--- src/rtl/mania_pkg.sv ---
// -----------------------------------------------------------------------------
// mania_pkg
// Shared constants and helpers for the 4-key mania screen pipeline.
//   NUM_LANES            : number of playfield lanes
//   H_VISIBLE/V_VISIBLE  : visible raster size from vgac
//   COL_*                : 12-bit RGB colour words fed to vgac
//   LFSR_TAPS            : tap mask for x^8+x^6+x^5+x^4+1 (bits 7,5,4,3)
//   lfsr_next/popcount4/sat_add16 : small combinational helpers
// -----------------------------------------------------------------------------
package mania_pkg;

    localparam int NUM_LANES = 4;
    localparam int H_VISIBLE = 640;
    localparam int V_VISIBLE = 480;

    localparam logic [11:0] COL_BG         = 12'h000;
    localparam logic [11:0] COL_NOTE       = 12'hFFF;
    localparam logic [11:0] COL_JUDGE      = 12'h333;
    localparam logic [11:0] COL_JUDGE_HELD = 12'h0F0;
    localparam logic [11:0] COL_BORDER     = 12'h888;
    localparam logic [11:0] COL_LANE       = 12'h111;

    localparam logic [7:0] LFSR_TAPS = 8'hB8;

    // Shift-left Fibonacci step: parity of the tapped bits enters at bit 0.
    function automatic logic [7:0] lfsr_next(input logic [7:0] s);
        return {s[6:0], ^(s & LFSR_TAPS)};
    endfunction

    function automatic logic [2:0] popcount4(input logic [3:0] v);
        return 3'(v[0]) + 3'(v[1]) + 3'(v[2]) + 3'(v[3]);
    endfunction

    // Counters stick at all-ones instead of wrapping back to zero.
    function automatic logic [15:0] sat_add16(input logic [15:0] a, input logic [2:0] n);
        logic [16:0] s;
        s = {1'b0, a} + 17'(n);
        return s[16] ? 16'hFFFF : s[15:0];
    endfunction

endpackage

--- src/rtl/note_field_render_if.sv ---
// -----------------------------------------------------------------------------
// note_field_render_if
// Pixel bus between vgac and its pixel source.
//   row_addr : current row (0..479 visible)
//   col_addr : current column (0..639 visible)
//   rdn      : 0 = visible pixel
//   d_in     : 12-bit colour word returned to vgac
// master = vgac side, slave = pixel source side.
// -----------------------------------------------------------------------------
interface note_field_render_if;

    logic [8:0]  row_addr;
    logic [9:0]  col_addr;
    logic        rdn;
    logic [11:0] d_in;

    modport master (output row_addr, output col_addr, output rdn, input d_in);
    modport slave  (input row_addr, input col_addr, input rdn, output d_in);

endinterface

--- src/rtl/key_sync_edge.sv ---
// -----------------------------------------------------------------------------
// key_sync_edge
// Two-flop synchroniser per bit followed by a rising-edge detector.
//   clk       : sampling clock
//   rst_n     : asynchronous active-low reset
//   key_raw   : asynchronous active-high inputs
//   key_held  : synchronised level
//   key_press : one-cycle pulse on each synchronised rising edge
// A pin change shows up on key_press two clocks later.
// -----------------------------------------------------------------------------
module key_sync_edge #(
    parameter int WIDTH = 4
) (
    input  logic             clk,
    input  logic             rst_n,
    input  logic [WIDTH-1:0] key_raw,
    output logic [WIDTH-1:0] key_held,
    output logic [WIDTH-1:0] key_press
);

    logic [WIDTH-1:0] sync1_q, sync1_d;
    logic [WIDTH-1:0] sync2_q, sync2_d;
    logic [WIDTH-1:0] prev_q,  prev_d;

    always_comb begin
        sync1_d = key_raw;
        sync2_d = sync1_q;
        prev_d  = sync2_q;
    end

    // NOTE: non-blocking assignments keep the flop chain a true pipeline;
    // blocking ones would let key_raw race through all stages in one edge.
    always_ff @(posedge clk or negedge rst_n) begin
        if (!rst_n) begin
            sync1_q <= '0;
            sync2_q <= '0;
            prev_q  <= '0;
        end else begin
            sync1_q <= sync1_d;
            sync2_q <= sync2_d;
            prev_q  <= prev_d;
        end
    end

    assign key_held  = sync2_q;
    assign key_press = sync2_q & ~prev_q;

endmodule

--- src/rtl/note_field_render.sv ---
// -----------------------------------------------------------------------------
// note_field_render
// Pixel source for vgac: scrolling 4-lane note field with LFSR note spawning,
// key synchronisation, hit/miss judging at the bottom cell and score counters.
//   vga_clk    : pixel clock
//   clrn       : asynchronous active-low reset
//   run        : 1 = scroll/spawn/judge advance, 0 = freeze (render continues)
//   key[3:0]   : raw asynchronous lane keys
//   vga        : row/col/rdn in, d_in out (registered, 1-cycle latency)
//   hit_count  : saturating hit counter
//   miss_count : saturating miss counter
// -----------------------------------------------------------------------------
module note_field_render
    import mania_pkg::*;
#(
    parameter int          LANE_X0       = 192,
    parameter int          LANE_W        = 64,
    parameter int          CELL_H        = 16,
    parameter int          CELLS         = 30,
    parameter int          SCROLL_FRAMES = 4,
    parameter logic [7:0]  LFSR_SEED     = 8'hA5
) (
    input  logic                vga_clk,
    input  logic                clrn,
    input  logic                run,
    input  logic [3:0]          key,
    note_field_render_if.slave  vga,
    output logic [15:0]         hit_count,
    output logic [15:0]         miss_count
);

    localparam int FC_W       = (SCROLL_FRAMES > 1) ? $clog2(SCROLL_FRAMES) : 1;
    localparam int CELL_SHIFT = $clog2(CELL_H);
    localparam int CELL_IDX_W = $clog2(CELLS);
    localparam int LANE_IDX_W = $clog2(NUM_LANES);
    localparam int JUDGE_CELL = CELLS - 1;
    localparam logic [FC_W-1:0] FC_LAST = FC_W'(SCROLL_FRAMES - 1);

    // Bit c of a lane is cell c counted from the top; bit CELLS-1 is the judge cell.
    logic [NUM_LANES-1:0][CELLS-1:0] field_q, field_d;
    logic [7:0]                      lfsr_q, lfsr_d;
    logic [FC_W-1:0]                 frame_cnt_q, frame_cnt_d;
    logic [15:0]                     hit_count_q, hit_count_d;
    logic [15:0]                     miss_count_q, miss_count_d;
    logic [11:0]                     d_in_q, d_in_d;

    logic [NUM_LANES-1:0] key_held, key_press;
    logic [NUM_LANES-1:0] press_live, judge_note, hit_vec, miss_vec, spawn;
    logic                 frame_tick, step;

    key_sync_edge #(.WIDTH(NUM_LANES)) u_key_sync_edge (
        .clk       (vga_clk),
        .rst_n     (clrn),
        .key_raw   (key),
        .key_held  (key_held),
        .key_press (key_press)
    );

    // Last visible pixel: the field then changes during vblank, so no tearing.
    assign frame_tick = !vga.rdn
                        && (vga.row_addr == 9'(V_VISIBLE - 1))
                        && (vga.col_addr == 10'(H_VISIBLE - 1));
    assign step = run && frame_tick && (frame_cnt_q == FC_LAST);

    // Game state: frame counter, judging, field shift, LFSR, score counters.
    // NOTE: every always_comb output gets a default first so no path leaves a
    // signal unassigned, which would otherwise infer a latch.
    always_comb begin
        frame_cnt_d = frame_cnt_q;
        field_d     = field_q;
        lfsr_d      = lfsr_q;

        if (run && frame_tick) begin
            frame_cnt_d = step ? '0 : frame_cnt_q + 1'b1;
        end

        press_live = run ? key_press : '0;
        for (int i = 0; i < NUM_LANES; i++) begin
            judge_note[i] = field_q[i][JUDGE_CELL];
            spawn[i]      = lfsr_q[i] & lfsr_q[i+4];
        end

        // Presses are judged against pre-shift content; a hit beats fall-off.
        hit_vec  = press_live & judge_note;
        miss_vec = (press_live & ~judge_note)
                 | ({NUM_LANES{step}} & judge_note & ~press_live);

        for (int i = 0; i < NUM_LANES; i++) begin
            if (step) begin
                field_d[i] = {field_q[i][CELLS-2:0], spawn[i]};
            end else if (hit_vec[i]) begin
                field_d[i][JUDGE_CELL] = 1'b0;
            end
        end

        if (step) begin
            lfsr_d = lfsr_next(lfsr_q);
        end

        hit_count_d  = sat_add16(hit_count_q,  popcount4(hit_vec));
        miss_count_d = sat_add16(miss_count_q, popcount4(miss_vec));
    end

    // Render: locate lane and cell for the current pixel, then apply priority
    // rdn > outside > note > judge > border > empty lane.
    logic [8:0]            row_cell;
    logic [CELL_IDX_W-1:0] cell_idx;
    logic [LANE_IDX_W-1:0] lane_sel;
    logic                  cell_valid, in_lane, on_border, note_here, judge_here;
    int                    col_i;

    always_comb begin
        col_i     = int'(vga.col_addr);
        in_lane   = 1'b0;
        on_border = 1'b0;
        lane_sel  = '0;
        for (int i = 0; i < NUM_LANES; i++) begin
            if (col_i >= LANE_X0 + i * LANE_W && col_i < LANE_X0 + (i + 1) * LANE_W) begin
                in_lane   = 1'b1;
                lane_sel  = LANE_IDX_W'(i);
                on_border = (col_i == LANE_X0 + i * LANE_W);
            end
        end

        row_cell   = vga.row_addr >> CELL_SHIFT;
        cell_valid = (row_cell < 9'(CELLS));
        cell_idx   = CELL_IDX_W'(row_cell);
        note_here  = in_lane && cell_valid && field_q[lane_sel][cell_idx];
        judge_here = in_lane && cell_valid && (cell_idx == CELL_IDX_W'(JUDGE_CELL));

        d_in_d = COL_LANE;
        if (vga.rdn || !in_lane) begin
            d_in_d = COL_BG;
        end else if (note_here) begin
            d_in_d = COL_NOTE;
        end else if (judge_here) begin
            d_in_d = key_held[lane_sel] ? COL_JUDGE_HELD : COL_JUDGE;
        end else if (on_border) begin
            d_in_d = COL_BORDER;
        end
    end

    // NOTE: the field is a small flop array rather than a RAM, so it is cleared
    // by reset along with everything else; a RAM-backed field could not be.
    always_ff @(posedge vga_clk or negedge clrn) begin
        if (!clrn) begin
            field_q      <= '0;
            lfsr_q       <= LFSR_SEED;
            frame_cnt_q  <= '0;
            hit_count_q  <= '0;
            miss_count_q <= '0;
            d_in_q       <= COL_BG;
        end else begin
            field_q      <= field_d;
            lfsr_q       <= lfsr_d;
            frame_cnt_q  <= frame_cnt_d;
            hit_count_q  <= hit_count_d;
            miss_count_q <= miss_count_d;
            d_in_q       <= d_in_d;
        end
    end

    assign vga.d_in   = d_in_q;
    assign hit_count  = hit_count_q;
    assign miss_count = miss_count_q;

endmodule

--- src/flat_wrapper.sv ---
// flat-port wrapper written by rule: the top's interface ports become plain ports
module note_field_render_flat import mania_pkg::*;
#(
    parameter int          LANE_X0       = 192,
    parameter int          LANE_W        = 64,
    parameter int          CELL_H        = 16,
    parameter int          CELLS         = 30,
    parameter int          SCROLL_FRAMES = 4,
    parameter logic [7:0]  LFSR_SEED     = 8'hA5
)
  (vga_clk, clrn, run, key, hit_count, miss_count, vga_row_addr, vga_col_addr, vga_rdn, vga_d_in);
  note_field_render_if vga_i ();
  input  logic vga_clk;
  input  logic clrn;
  input  logic run;
  input  logic [3:0] key;
  output logic [15:0] hit_count;
  output logic [15:0] miss_count;
  input wire logic [$bits(vga_i.row_addr)-1:0] vga_row_addr;
  input wire logic [$bits(vga_i.col_addr)-1:0] vga_col_addr;
  input wire logic [$bits(vga_i.rdn)-1:0] vga_rdn;
  output wire logic [$bits(vga_i.d_in)-1:0] vga_d_in;
  assign vga_i.row_addr = vga_row_addr;
  assign vga_i.col_addr = vga_col_addr;
  assign vga_i.rdn = vga_rdn;
  assign vga_d_in = vga_i.d_in;
  note_field_render #(.LANE_X0(LANE_X0), .LANE_W(LANE_W), .CELL_H(CELL_H), .CELLS(CELLS), .SCROLL_FRAMES(SCROLL_FRAMES), .LFSR_SEED(LFSR_SEED)) u_core (.vga_clk(vga_clk), .clrn(clrn), .run(run), .key(key), .vga(vga_i), .hit_count(hit_count), .miss_count(miss_count));
endmodule
--- config.mk ---
export PLATFORM = asap7
export DESIGN_NAME = note_field_render_flat
export DESIGN_NICKNAME = d
export VERILOG_FILES = /design/src/rtl/mania_pkg.sv /design/src/rtl/note_field_render_if.sv /design/src/rtl/key_sync_edge.sv /design/src/rtl/note_field_render.sv /design/src/flat_wrapper.sv
export SDC_FILE = /design/constraint.sdc
export NUM_CORES = 1
export LEC_CHECK = 0
export BUFFER_PORTS_ARGS = -buffer_cell BUFx2_ASAP7_75t_R
export CORE_MARGIN = 2.5
export CORE_UTILIZATION = 60
export CORNER = TC
export DETAILED_ROUTE_END_ITERATION = 8
export PLACE_DENSITY_LB_ADDON = 0.25
export SLEW_MARGIN = 25
export SYNTH_ARGS = -nofsm -noshare
export SYNTH_HDL_FRONTEND = slang
export SYNTH_SLANG_ARGS = --single-unit
export TNS_END_PERCENT = 10
--- constraint.sdc ---
# times in ps, capacitances in fF
create_clock -name vga_clk -period 750 [get_ports vga_clk]
set_input_delay 37.5 -clock vga_clk [delete_from_list [all_inputs] [get_ports vga_clk]]
set_output_delay 37.5 -clock vga_clk [all_outputs]
set_load 5 [all_outputs]
# == Word level (Yosys, flattened, before mapping) ==
# Cells that the tools add are included.
# totals
wordCells,110
regBits,186
out_inout_bits,44
# classes
mux,34
n_reduce_logical,19
eq_ne,8
n_addsub,9
bitwise_logic,13
magnitude_cmp,11
# ops
op,count
binary-select mux 30 bit (select 2 bit),1
two-way mux 12 bit,4
== test 10 bit (second input constant),4
< comparator 10 x 9 -> 1 bit (second input constant),4
adder 16 x 3 -> 17 bit,2
two-way mux 16 bit,2
>= comparator 10 x 9 -> 1 bit (second input constant),3
two-way mux 30 bit,1
AND 4 bit,5
two-way mux 1 bit,19
adder 3 x 1 -> 3 bit,4
NOT 4 bit,3
logical AND 1 bit,11
== test 10 x 9 -> 1 bit (second input constant),1
>= comparator 10 x 8 -> 1 bit (second input constant),1
two-way mux 10 bit,1
== test 9 bit (second input constant),1
nonzero test 2 bit,4
parity 8 bit,1
< comparator 5 x 6 -> 1 bit (second input constant),1
two-way mux 2 bit,3
binary-select mux 1 bit (select 5 bit),1
== test 5 bit (second input constant),1
< comparator 5 bit (second input constant),1
other kinds (10),15

# == Logic depth before layout (Yosys ltp) ==
# Gate-level depths: netlist of the first run.
# depth
ltp_word,13
mapped_depth,18
mapped_depth_nobuf,16

# == By module ==
# A second synthesis of the first run with hierarchy kept.
# hier_totals
cells_unflattened,884
hier_area_um2,137.766
# modules_own_cells
mod,area_per_inst_um2,cells_per_inst,seq_area_each_um2,n_inst
note_field_render,132.066,859,64.444,1
key_sync_edge,5.701,25,4.549,1

# == Least setup slack after synthesis of the first run ==
# OpenSTA, ideal clock, no wires.
# synth_timing
path_type,register -> register
from,"register u_core.u_key_sync_edge.sync2_q[0], in the netlist u_core.u_key_sync_edge.key_held[0]"
to,"register u_core.hit_count_q[10], in the netlist u_core.hit_count[10]"
t_required_ps,731.3
period_less_slack_ps,695.5
stages_incl_launch_ff,19
slack_ps,54.5
n_path_buf,2
arrival_ps,676.8
cell_sequence,DFFASRHQNx1 -> INVx1 -> AND3x1 -> NAND2x1 -> FAx1 -> XNOR2x2 -> OR2x2 -> FAx1 -> FAx1 -> OR4x1 -> OR2x2 -> OR3x1 -> OR2x2 -> OR3x1 -> OR2x2 -> BUFx2 -> NOR2x1 -> BUFx2 -> OR2x2
# synth_between
elab_chain_cells,8
# synth_rtl
element,line,rtl
start: declaration,key_sync_edge.sv:22,"logic [WIDTH-1:0] sync2_q, sync2_d;"
start signal: assignment,key_sync_edge.sv:40,sync2_q <= sync2_d;
AND 4 bit,key_sync_edge.sv:46,assign key_press = sync2_q & ~prev_q;
two-way mux 4 bit,note_field_render.sv:77,press_live = run ? key_press : '0;
AND 4 bit,note_field_render.sv:84,hit_vec = press_live & judge_note;
adder 1 x 1 -> 2 bit,mania_pkg.sv:31,return 3'(v[0]) + 3'(v[1]) + 3'(v[2]) + 3'(v[3]);
adder 3 x 1 -> 3 bit (2 in series),mania_pkg.sv:31,
adder 16 x 3 -> 17 bit,mania_pkg.sv:37,"s = {1'b0, a} + 17'(n);"
two-way mux 16 bit,mania_pkg.sv:38,return s[16] ? 16'hFFFF : s[15:0];
named net u_core.hit_count_d[10],note_field_render.sv:43,"logic [15:0] hit_count_q, hit_count_d;"
end signal: assignment,note_field_render.sv:157,hit_count_q <= hit_count_d;
end: declaration,note_field_render.sv:43,
# The timed path passes the listed nets, and every way through them passes these cells.
# A chain may end at the register's enable or synchronous reset.

# == Worst setup path in the final report of the first run ==
# layout_timing
from,"register u_core.u_key_sync_edge.sync2_q[0], in the netlist u_core.u_key_sync_edge.key_held[0]"
to,"register u_core.hit_count_q[3], in the netlist u_core.hit_count[3]"
# Same word-level chain as after synthesis.

==> results.yml, run 1 <==
logic_synthesis:
  ys.flop_type: "DFFASRHQNx1"
  syn_area_um2: 145
  synth_area_per_cell_um2: 0.150
  synth_xor_area_share_pct: 1.99
  synth-compound-area-share_pct: 23.6
  ys.warnings.count: 1
  synth-simple-area-share_pct: 19.9
  synthArstFlopShare_pct: 100
  ys_seq_area_share_pct: 47.6
  synth_cell_types: 40
  synth_fa_ha_area_share_pct: 0.704
  synth_cells: 967
  synth_comb_area_leader: "compound AO/OA/AOI/OAI gates"
  synth_seq_cells: 182
placement:
  place_area_um2: 157
  place_congestion: 0.567
  portBuffers: 70
  dp_hpwl_mm: 1.98
drt:
  dr_wl_m4_um: 339
  wl_m2_mm: 1.09
  ant_nets: 0
  routed_wl_mm: 2.99
  via_per_inst: 7.78
  drt-pass1-iter-count: 4
  wl_m3_mm: 1.51
  drc: 0
  drt_iter0_markers: 419
  wl_per_cell_um: 2.24
  vias: 10400
timing:
  fin_crit_sh_pct: 95.1
  setup_viol: 0
  hold_viol: 0
  min_period_ps: 713
  tightest_slew_ps: 206
  slew_violations: 0
  fin_setup_tns_ps: 0
  max_freq_mhz: 1400
  clock_skew_ps: 7.46
  rsz0062_at_grt: "no"
  slew-limit-headroom_pct: 35.7
power_and_ir_drop:
  power_density_nw_per_um2: 4200
  ir_drop_mv: 2.51
  p_leak_nw: 138
finish:
  layout_common_cells: "182 x DFFASRHQNx1, 182 x TIEHIx1, 120 x AND3x1, 106 x AOI21x1, 91 x BUFx2"
  drive_gt1_share_pct: 25.9
  syn_to_final_growth_pct: 16.5
  final_nets: 1241
  num_antenna_cells: 0
  design_area_um2: 169
floorplan:
  num_rows: 56
  initial_utilization_pct: 61.9
  boundaryPins: 71
  die_h_um: 20.5
  die-area_um2: 422
  coreArea_um2: 234
  die_w_um: 20.5
cts:
  cts_resized: 0
  insertion_delay_ps: 88
  cts_tree: "built"
  path_clk_slew_ps: 24
  htreeDepth: 4
  clock_sinks: 182
  root_buffer: "BUFx4"
  cts_made_buffers: 17
  clockBufferDepth: 2
setup_path:
  setup.worst_path.start: "u_core.u_key_sync_edge.key_held[0]"
  cp_num_buf_inv: 2
  cp_top_family: "simple AND/OR/NAND/NOR gates"
  crit_end: "u_core.hit_count[3]"
  crit_cells: 17
  crit_arrival_ps: 781
  crit_chain: "INVx1 > AND3x1 > NAND2x1 > FAx1 > BUFx3 > XNOR2x2 > OR2x2 > FAx1 > FAx1 > OR4x1 > OR2x2 > OR3x1 > OR2x2 > OR3x1 > OR2x2 > NOR2x1 > OR2x2"
  critPathSlowestCell: "DFFASRHQNx1"
  worstPathRequired_ps: 818
  crit_path_end_kind: "flip-flop"
  r2r_slack_ps: 37
  start_kind: "flip-flop"
  reg2reg_to: "u_core.hit_count[3]"
  r2r_start: "u_core.u_key_sync_edge.key_held[0]"
  reg2regPathDepth: 17
  crit_top_cell: "OR2x2"
  max_stage_delay_ps: 68
  crit_type: "reg -> reg"
  crit_fanout: 11
flow_run:
  cap_violations: 0
min_path:
  min_path_type: "in -> async"
global_route:
  track_usage_pct: 8.27
  grt_max_degree: 133
  grt_pass1_wl_mm: 4.74
  grt-ovfl-total: 0
  grt_pass1_vias: 9094
run_status:
  status: "finished, final reports clean"
layout make-up:
cell class,instances,area [um^2]
clock buffer,19,3.78
clock inverter,13,3.25
fill,1180,65.4
inverter,89,3.91
multi-input combinational,627,67.0
sequential,182,69.0
tap,112,3.27
tie,182,7.96
timing repair buffer,110,10.8
per-stage QoR:
step | std cells | worst slack, ps | total power, mW | util, % | hold WS, ps
after floorplan | 1148 | 54.5 | 0.422 | - | 10.8
after global placement | 1271 | 39.9 | 0.462 | 67.1 | 43.0
after detailed placement | 1271 | 25.5 | 0.464 | 67.1 | 43.0
after CTS | 1324 | 21.3 | 0.708 | 70.8 | 0.109
after global routing | 1334 | 18.8 | 0.728 | 72.1 | 6.28
final | 1334 | 36.8 | 0.709 | 72.1 | 5.82
cell families after synthesis:
kind of cell	count (synthesis)
adder cells (fa/ha/maj)	5
flip-flops	182
XOR/XNOR	18
other	1
AND/OR/NAND/NOR	318
buffers and inverters	157
AO/OA/AOI/OAI	286
cells in the mapped netlist, drive strengths merged, types with 3 or more instances:
library cell	n	area [um^2]
DFFASRHQN	182	69.0
AND3	120	10.5
AOI21	106	12.4
INV	89	3.89
BUF	68	5.04
AO21	48	4.30
NAND2	43	3.76
OR3	41	3.59
OA21	38	3.88
AND2	36	3.15
OR2	25	2.19
OAI21	23	2.68
OA211	18	2.10
AND4	16	1.66
AO221	16	2.33
OR4	16	1.63
NOR2	15	1.31
XNOR2	14	2.25
OA31	9	1.97
AO222	7	1.22
OA33	6	0.875
FA	5	1.02
XOR2	4	0.642
AND5	3	0.525
OA222	3	0.525
worst min path at each step:
stage	start	to	slack, ps	depth (start not counted)
detailed placement	key[0]	u_core.u_key_sync_edge.sync1_q[0]	43	1
finish	clrn	u_core.u_key_sync_edge.sync1_q[3]	6	5
global route	clrn	u_core.u_key_sync_edge.sync1_q[3]	6	5
CTS	key[2]	u_core.u_key_sync_edge.sync1_q[2]	0.1	4
floorplan	clrn	u_core.lfsr_q[0]	11	0
global placement	key[0]	u_core.u_key_sync_edge.sync1_q[0]	43	1
sequential cells by signal, summed over array words and instances, names as in the netlist:
signal and cells:
u_core.u_key_sync_edge.key_held 4, u_core.vga.d_in 8, u_core.hit_count 16, u_core.u_key_sync_edge.sync1_q 4
u_core.frame_cnt_q 2, u_core.u_key_sync_edge.prev_q 4, u_core.field_q 120, u_core.miss_count 16
u_core.lfsr_q 8
power by group:
part	switching, mW	total (mW)	internal (mW)
Sequential	0.0238	0.291	0.267
Clock	0.129	0.248	0.119
Combinational	0.101	0.170	0.0690
Total	0.254	0.709	0.455
metal layers:
| layer | part of all wire (%) | global-route usage, % | vias to the layer above |
|---|---|---|---|
| M7 | 0 | 0 | - |
| M6 | 0 | 0 | 0 |
| M5 | 1.7 | 1.43 | 0 |
| M4 | 11 | 1.96 | 45 |
| M3 | 51 | 16.3 | 748 |
| M2 | 36 | 20.6 | 5886 |
| M1 | - | - | 3694 |
timing repair:
action	CTS	global route
hold buffers	21	1
setup buffers	0	1
setup endpoints to repair	0	11
endpoints found under the hold margin	69	1
worst min-delay path, stage by stage:
cell and delay [ps]:
BUFx2 13, BUFx2 15, BUFx2 16, BUFx5 20, BUFx6f 24
Power figures use the tool's default switching activity.
==> run 2, diff against run 1 <==
--- a/config.mk
+++ b/config.mk
@@ -10,8 +10,9 @@
 export CORE_UTILIZATION = 60
 export CORNER = TC
 export DETAILED_ROUTE_END_ITERATION = 8
+export GPL_TIMING_DRIVEN = 0
 export PLACE_DENSITY_LB_ADDON = 0.25
-export SLEW_MARGIN = 25
+export SLEW_MARGIN = 20
 export SYNTH_ARGS = -nofsm -noshare
 export SYNTH_HDL_FRONTEND = slang
 export SYNTH_SLANG_ARGS = --single-unit
==> results.yml, run 2 (synthesized netlist as in run 1, its figures left out) <==
run_status:
  status: "finished, final reports clean"
setup_path:
  crit_chain: "INVx1 > AND3x1 > NAND2x1 > FAx1 > BUFx3 > XNOR2x2 > OR2x2 > FAx1 > FAx1 > OR4x1 > OR2x2 > OR3x1 > OR2x2 > OR3x1 > OR2x2 > BUFx2 > NOR2x1 > BUFx2 > OR2x2"
  crit_path_end_kind: "flip-flop"
  start_kind: "flip-flop"
  crit_arrival_ps: 794
  cp_top_family: "simple AND/OR/NAND/NOR gates"
  worstPathRequired_ps: 823
  r2r_slack_ps: 29
  max_stage_delay_ps: 68
  critPathSlowestCell: "DFFASRHQNx1"
  cp_num_buf_inv: 4
  crit_fanout: 10
  crit_top_cell: "OR2x2"
  crit_type: "reg -> reg"
timing:
  tightest_slew_ps: 107
  setup_viol: 0
  timing.final.ws_setup_ps: 28.7
  whs_ps: 7.24
  fin_crit_sh_pct: 96.2
  min_period_ps: 721
  slew_violations: 0
  clock_skew_ps: 11.5
  max_freq_mhz: 1390
  slew-limit-headroom_pct: 66.5
  hold_viol: 0
placement:
  place_congestion: 0.619
  placedCellCount: 1329
  place_area_um2: 162
  portBuffers: 66
  pre_cts_ws_ps: 3.13
  dp_hpwl_mm: 2.44
drt:
  wl_per_cell_um: 2.36
  via_per_inst: 7.73
  drc: 0
  drt-pass1-iter-count: 4
  drt_iter0_markers: 370
  vias: 10700
  ant_nets: 0
  routed_wl_mm: 3.27
global_route:
  grt_pass1_wl_mm: 5.07
  grt-ovfl-total: 0
  grt_pass1_vias: 9482
  grt_max_degree: 70
  track_usage_pct: 9.15
cts:
  cts_tree: "built"
  clockBufferDepth: 2
  clock_sinks: 182
  insertion_delay_ps: 92
  root_buffer: "BUFx4"
  path_clk_slew_ps: 20
  htreeDepth: 4
  cts_made_buffers: 17
power_and_ir_drop:
  p_total_uw: 699
  p_leak_nw: 138
  power_density_nw_per_um2: 4100
  ir_drop_mv: 2.81
floorplan:
  num_rows: 56
  coreArea_um2: 234
  die-area_um2: 422
  initial_utilization_pct: 61.9
  die_h_um: 20.5
  boundaryPins: 71
  die_w_um: 20.5
finish:
  num_antenna_cells: 0
  layoutNonFillerInstCount: 1386
  design_area_um2: 170
  final_nets: 1293
  layout_common_cells: "182 x DFFASRHQNx1, 182 x TIEHIx1, 154 x BUFx2, 120 x AND3x1, 106 x AOI21x1"
  fill_cells: 1216
  area.sequential_um2: 69.0
  max_flop_register: "u_core.field_q"
  multi_input_area_um2: 67.0
  largest_register_ffs: 120
  drive_gt1_share_pct: 28.8
  syn_to_final_growth_pct: 17.5
min_path:
  min_path_type: "in -> reg"
flow_run:
  cap_violations: 0
-- run 2: cell count changes in the layout (fill, tap and decap cells not counted), sizes merged --
cell     change
INV          +3
BUF         +52
CKINVDC      -3
-- run 2: final timing paths --
| kind | cells after the start | from | endpoint |
|---|---|---|---|
| worst max register to register | 19 | u_core.u_key_sync_edge.key_held[0] | u_core.hit_count[7] |
| max in group asynchronous | 8 | clrn | u_core.field_q[70] |
| worst min-delay path | 4 | vga_rdn | u_core.vga.d_in[6] |
| min in group asynchronous | 6 | clrn | u_core.hit_count[8] |
| worst min register to register | 1 | u_core.u_key_sync_edge.sync1_q[3] | u_core.u_key_sync_edge.key_held[3] |
| worst max-delay path | 19 | u_core.u_key_sync_edge.key_held[0] | u_core.hit_count[7] |
-- run 2: area by class of cell --
type	count	share of cell area, %
repair buffers	94	4.73
inverters	89	2.28
plain buffers	68	2.96
multi-input cells	627	39.3
clock buffers	19	2.12
tie cells	182	4.67
well taps	112	1.92
clock inverters	13	1.51
flip-flops and latches	182	40.5
-- run 2: metal layers --
metal  vias to the layer above  wire length (um)  share of wire [%]  track usage, %
M7                           -                 0                  0               0
M6                           0                 1              0.031               0
M5                           4                89                2.7            2.21
M4                         105               455                 14            3.01
M3                         879              1640                 50            18.4
M2                        5933              1080                 33            21.0
M1                        3798                 -                  -               -
-- run 2: what timing repair did --
| action | 4_1_cts | 5_1_grt |
|---|---|---|
| setup buffers | 1 | 2 |
| pin swaps | 1 | 1 |
| gates resized for setup | 0 | 0 |
| hold endpoints to repair | 146 | 4 |
| hold buffers | 20 | 2 |
| setup endpoints to repair | 2 | 5 |
-- run 2: power breakdown --
part,switching [mW],internal (mW)
logic,0.101,0.0702
registers,0.0236,0.267
clock network,0.125,0.112
-- run 2: worst reg2reg max path, stage by stage (launching register included) --
cell         delay [ps]
DFFASRHQNx1          68
INVx1                18
AND3x1               44
NAND2x1              30
FAx1                 53
BUFx3                28
XNOR2x2              30
OR2x2                27
FAx1                 32
FAx1                 40
OR4x1                52
OR2x2                34
OR3x1                39
OR2x2                33
OR3x1                39
OR2x2                27
BUFx2                29
NOR2x1               17
BUFx2                34
OR2x2                28
-- run 2: per-stage QoR --
stage,setup TNS [ps],utilization (%)
after global placement,0,68.7
final,0,72.7
after floorplan,0,-
after detailed placement,0,69.3
after CTS,0,72.6
after global routing,-0.0443,72.7
==> run 3, diff against run 2 <==
==> constraint.sdc (replaced) <==
# times in ps, capacitances in fF
create_clock -name vga_clk -period 820 [get_ports vga_clk]
set_input_delay 41 -clock vga_clk [delete_from_list [all_inputs] [get_ports vga_clk]]
set_output_delay 41 -clock vga_clk [all_outputs]
set_load 5 [all_outputs]
==> results.yml, run 3 (synthesized netlist as in run 1, its figures left out) <==
timing:
  slew_violations: 0
  setup_viol: 0
  min_period_ps: 754
  whs_ps: 10.6
  clock_skew_ps: 12.2
  fin_setup_tns_ps: 0
  rsz0062_at_grt: "no"
  max_freq_mhz: 1330
  hold_viol: 0
  slew-limit-headroom_pct: 65.4
  tightest_slew_ps: 111
  fin_crit_sh_pct: 92.0
cts:
  root_buffer: "BUFx4"
  cts_made_buffers: 17
  htreeDepth: 4
  insertion_delay_ps: 93
  cts_resized: 0
  cts_tree: "built"
  path_clk_slew_ps: 19
  clock_sinks: 182
  clockBufferDepth: 2
drt:
  drt_iter0_markers: 301
  dr_wl_m4_um: 460
  wl_m2_mm: 1.09
  wl_per_cell_um: 2.36
  drc: 0
  vias: 10800
  ant_nets: 0
  via_per_inst: 7.78
  wl_m3_mm: 1.63
  routed_wl_mm: 3.27
  drt-pass1-iter-count: 4
setup_path:
  critPathSlowestCell: "FAx1"
  r2r_start: "u_core.u_key_sync_edge.key_held[0]"
  reg2regPathDepth: 18
  crit_chain: "INVx1 > AND3x1 > NAND2x1 > FAx1 > XNOR2x2 > OR2x2 > FAx1 > FAx1 > OR4x1 > OR2x2 > OR3x1 > OR2x2 > OR3x1 > OR2x2 > BUFx2 > NOR2x1 > BUFx2 > OR2x2"
  crit_top_cell: "OR2x2"
  crit_arrival_ps: 828
  crit_type: "reg -> reg"
  crit_fanout: 10
  setup.worst_path.start: "u_core.u_key_sync_edge.key_held[0]"
  crit_path_end_kind: "flip-flop"
  r2r_slack_ps: 66
  cp_num_buf_inv: 3
  max_stage_delay_ps: 89
  worstPathRequired_ps: 894
  reg2reg_to: "u_core.hit_count[7]"
  cp_top_family: "simple AND/OR/NAND/NOR gates"
  start_kind: "flip-flop"
finish:
  final_nets: 1290
  syn_to_final_growth_pct: 17.4
  fill_cells: 1222
  num_antenna_cells: 0
  design_area_um2: 170
  layout_common_cells: "182 x DFFASRHQNx1, 182 x TIEHIx1, 154 x BUFx2, 120 x AND3x1, 106 x AOI21x1"
  layoutNonFillerInstCount: 1383
  max_flop_register: "u_core.field_q"
  largest_register_ffs: 120
  drive_gt1_share_pct: 28.6
floorplan:
  initial_utilization_pct: 61.9
  die_h_um: 20.5
  num_rows: 56
  die-area_um2: 422
  boundaryPins: 71
  coreArea_um2: 234
  die_w_um: 20.5
placement:
  portBuffers: 66
  dp_hpwl_mm: 2.44
  place_area_um2: 162
  placedCellCount: 1329
  place_congestion: 0.619
min_path:
  hold_start: "vga_rdn"
  min_path_type: "in -> reg"
  worst_hold_path.endpoint: "u_core.vga.d_in[10]"
  whs_path_depth: 4
global_route:
  grt_pass1_wl_mm: 5.06
  grt_pass1_vias: 9454
  grt-ovfl-total: 0
  grt_max_degree: 70
  track_usage_pct: 9.14
power_and_ir_drop:
  ir_drop_mv: 2.57
  p_leak_nw: 138
  p_total_uw: 640
  power_density_nw_per_um2: 3760
flow_run:
  cap_violations: 0
run_status:
  status: "finished, final reports clean"
run 3: changes by cell type in the layout (fill, tap and decap cells not counted), sizes merged:
| cell | delta |
|---|---|
| BUF | -3 |
run 3: power by group:
part	switching (mW)	total [mW]	internal, mW
logic	0.0926	0.157	0.0642
registers	0.0216	0.266	0.244
clock network	0.115	0.217	0.103
total	0.229	0.640	0.411
run 3: layout make-up:
class | instances | area, um^2 | area share, %
plain buffers | 68 | 5.04 | 2.97
inverters | 89 | 3.89 | 2.29
multi-input cells | 627 | 67.0 | 39.4
well taps | 112 | 3.27 | 1.92
flip-flops and latches | 182 | 69.0 | 40.6
repair buffers | 91 | 7.80 | 4.59
clock inverters | 13 | 2.57 | 1.51
tie cells | 182 | 7.96 | 4.68
clock buffers | 19 | 3.62 | 2.13
run 3: worst reg2reg max path: cells and delay by family, from the launching register on:
family	cells	stage delay, ps
simple gates	11	375
fa+ha+maj	3	165
buf+inv	3	82
flops	1	68
xor+xnor	1	45
run 3: timing repair:
item / CTS / global route
hold endpoints to repair: 144 / 6
hold buffers: 17 / 5
setup buffers: 0 / 0
run 3: through the flow:
stage	utilization, %	worst slack [ps]
2_1_floorplan	-	125
3_3_place_gp	68.7	85.2
3_5_place_dp	69.3	73.1
4_1_cts	72.4	67.9
5_1_grt	72.6	37.5
6_report	72.6	65.8
run 3: worst max path at each step:
stage | endpoint | depth (start not counted)
3_3_place_gp | u_core.hit_count[7] | 18
6_report | u_core.hit_count[7] | 18
5_1_grt | u_core.hit_count[7] | 18
3_5_place_dp | u_core.hit_count[7] | 18
2_1_floorplan | u_core.hit_count[10] | 18
4_1_cts | u_core.hit_count[7] | 18
run 3: routing by layer:
metal / share of wire (%) / track usage [%] / up-vias
M1: - / - / 3792
M4: 14 / 3.01 / 91
M5: 2.7 / 2.21 / 2
M6: 0 / 0 / 0
M7: 0 / 0 / -
M3: 50 / 18.3 / 911
M2: 33 / 21.0 / 5960
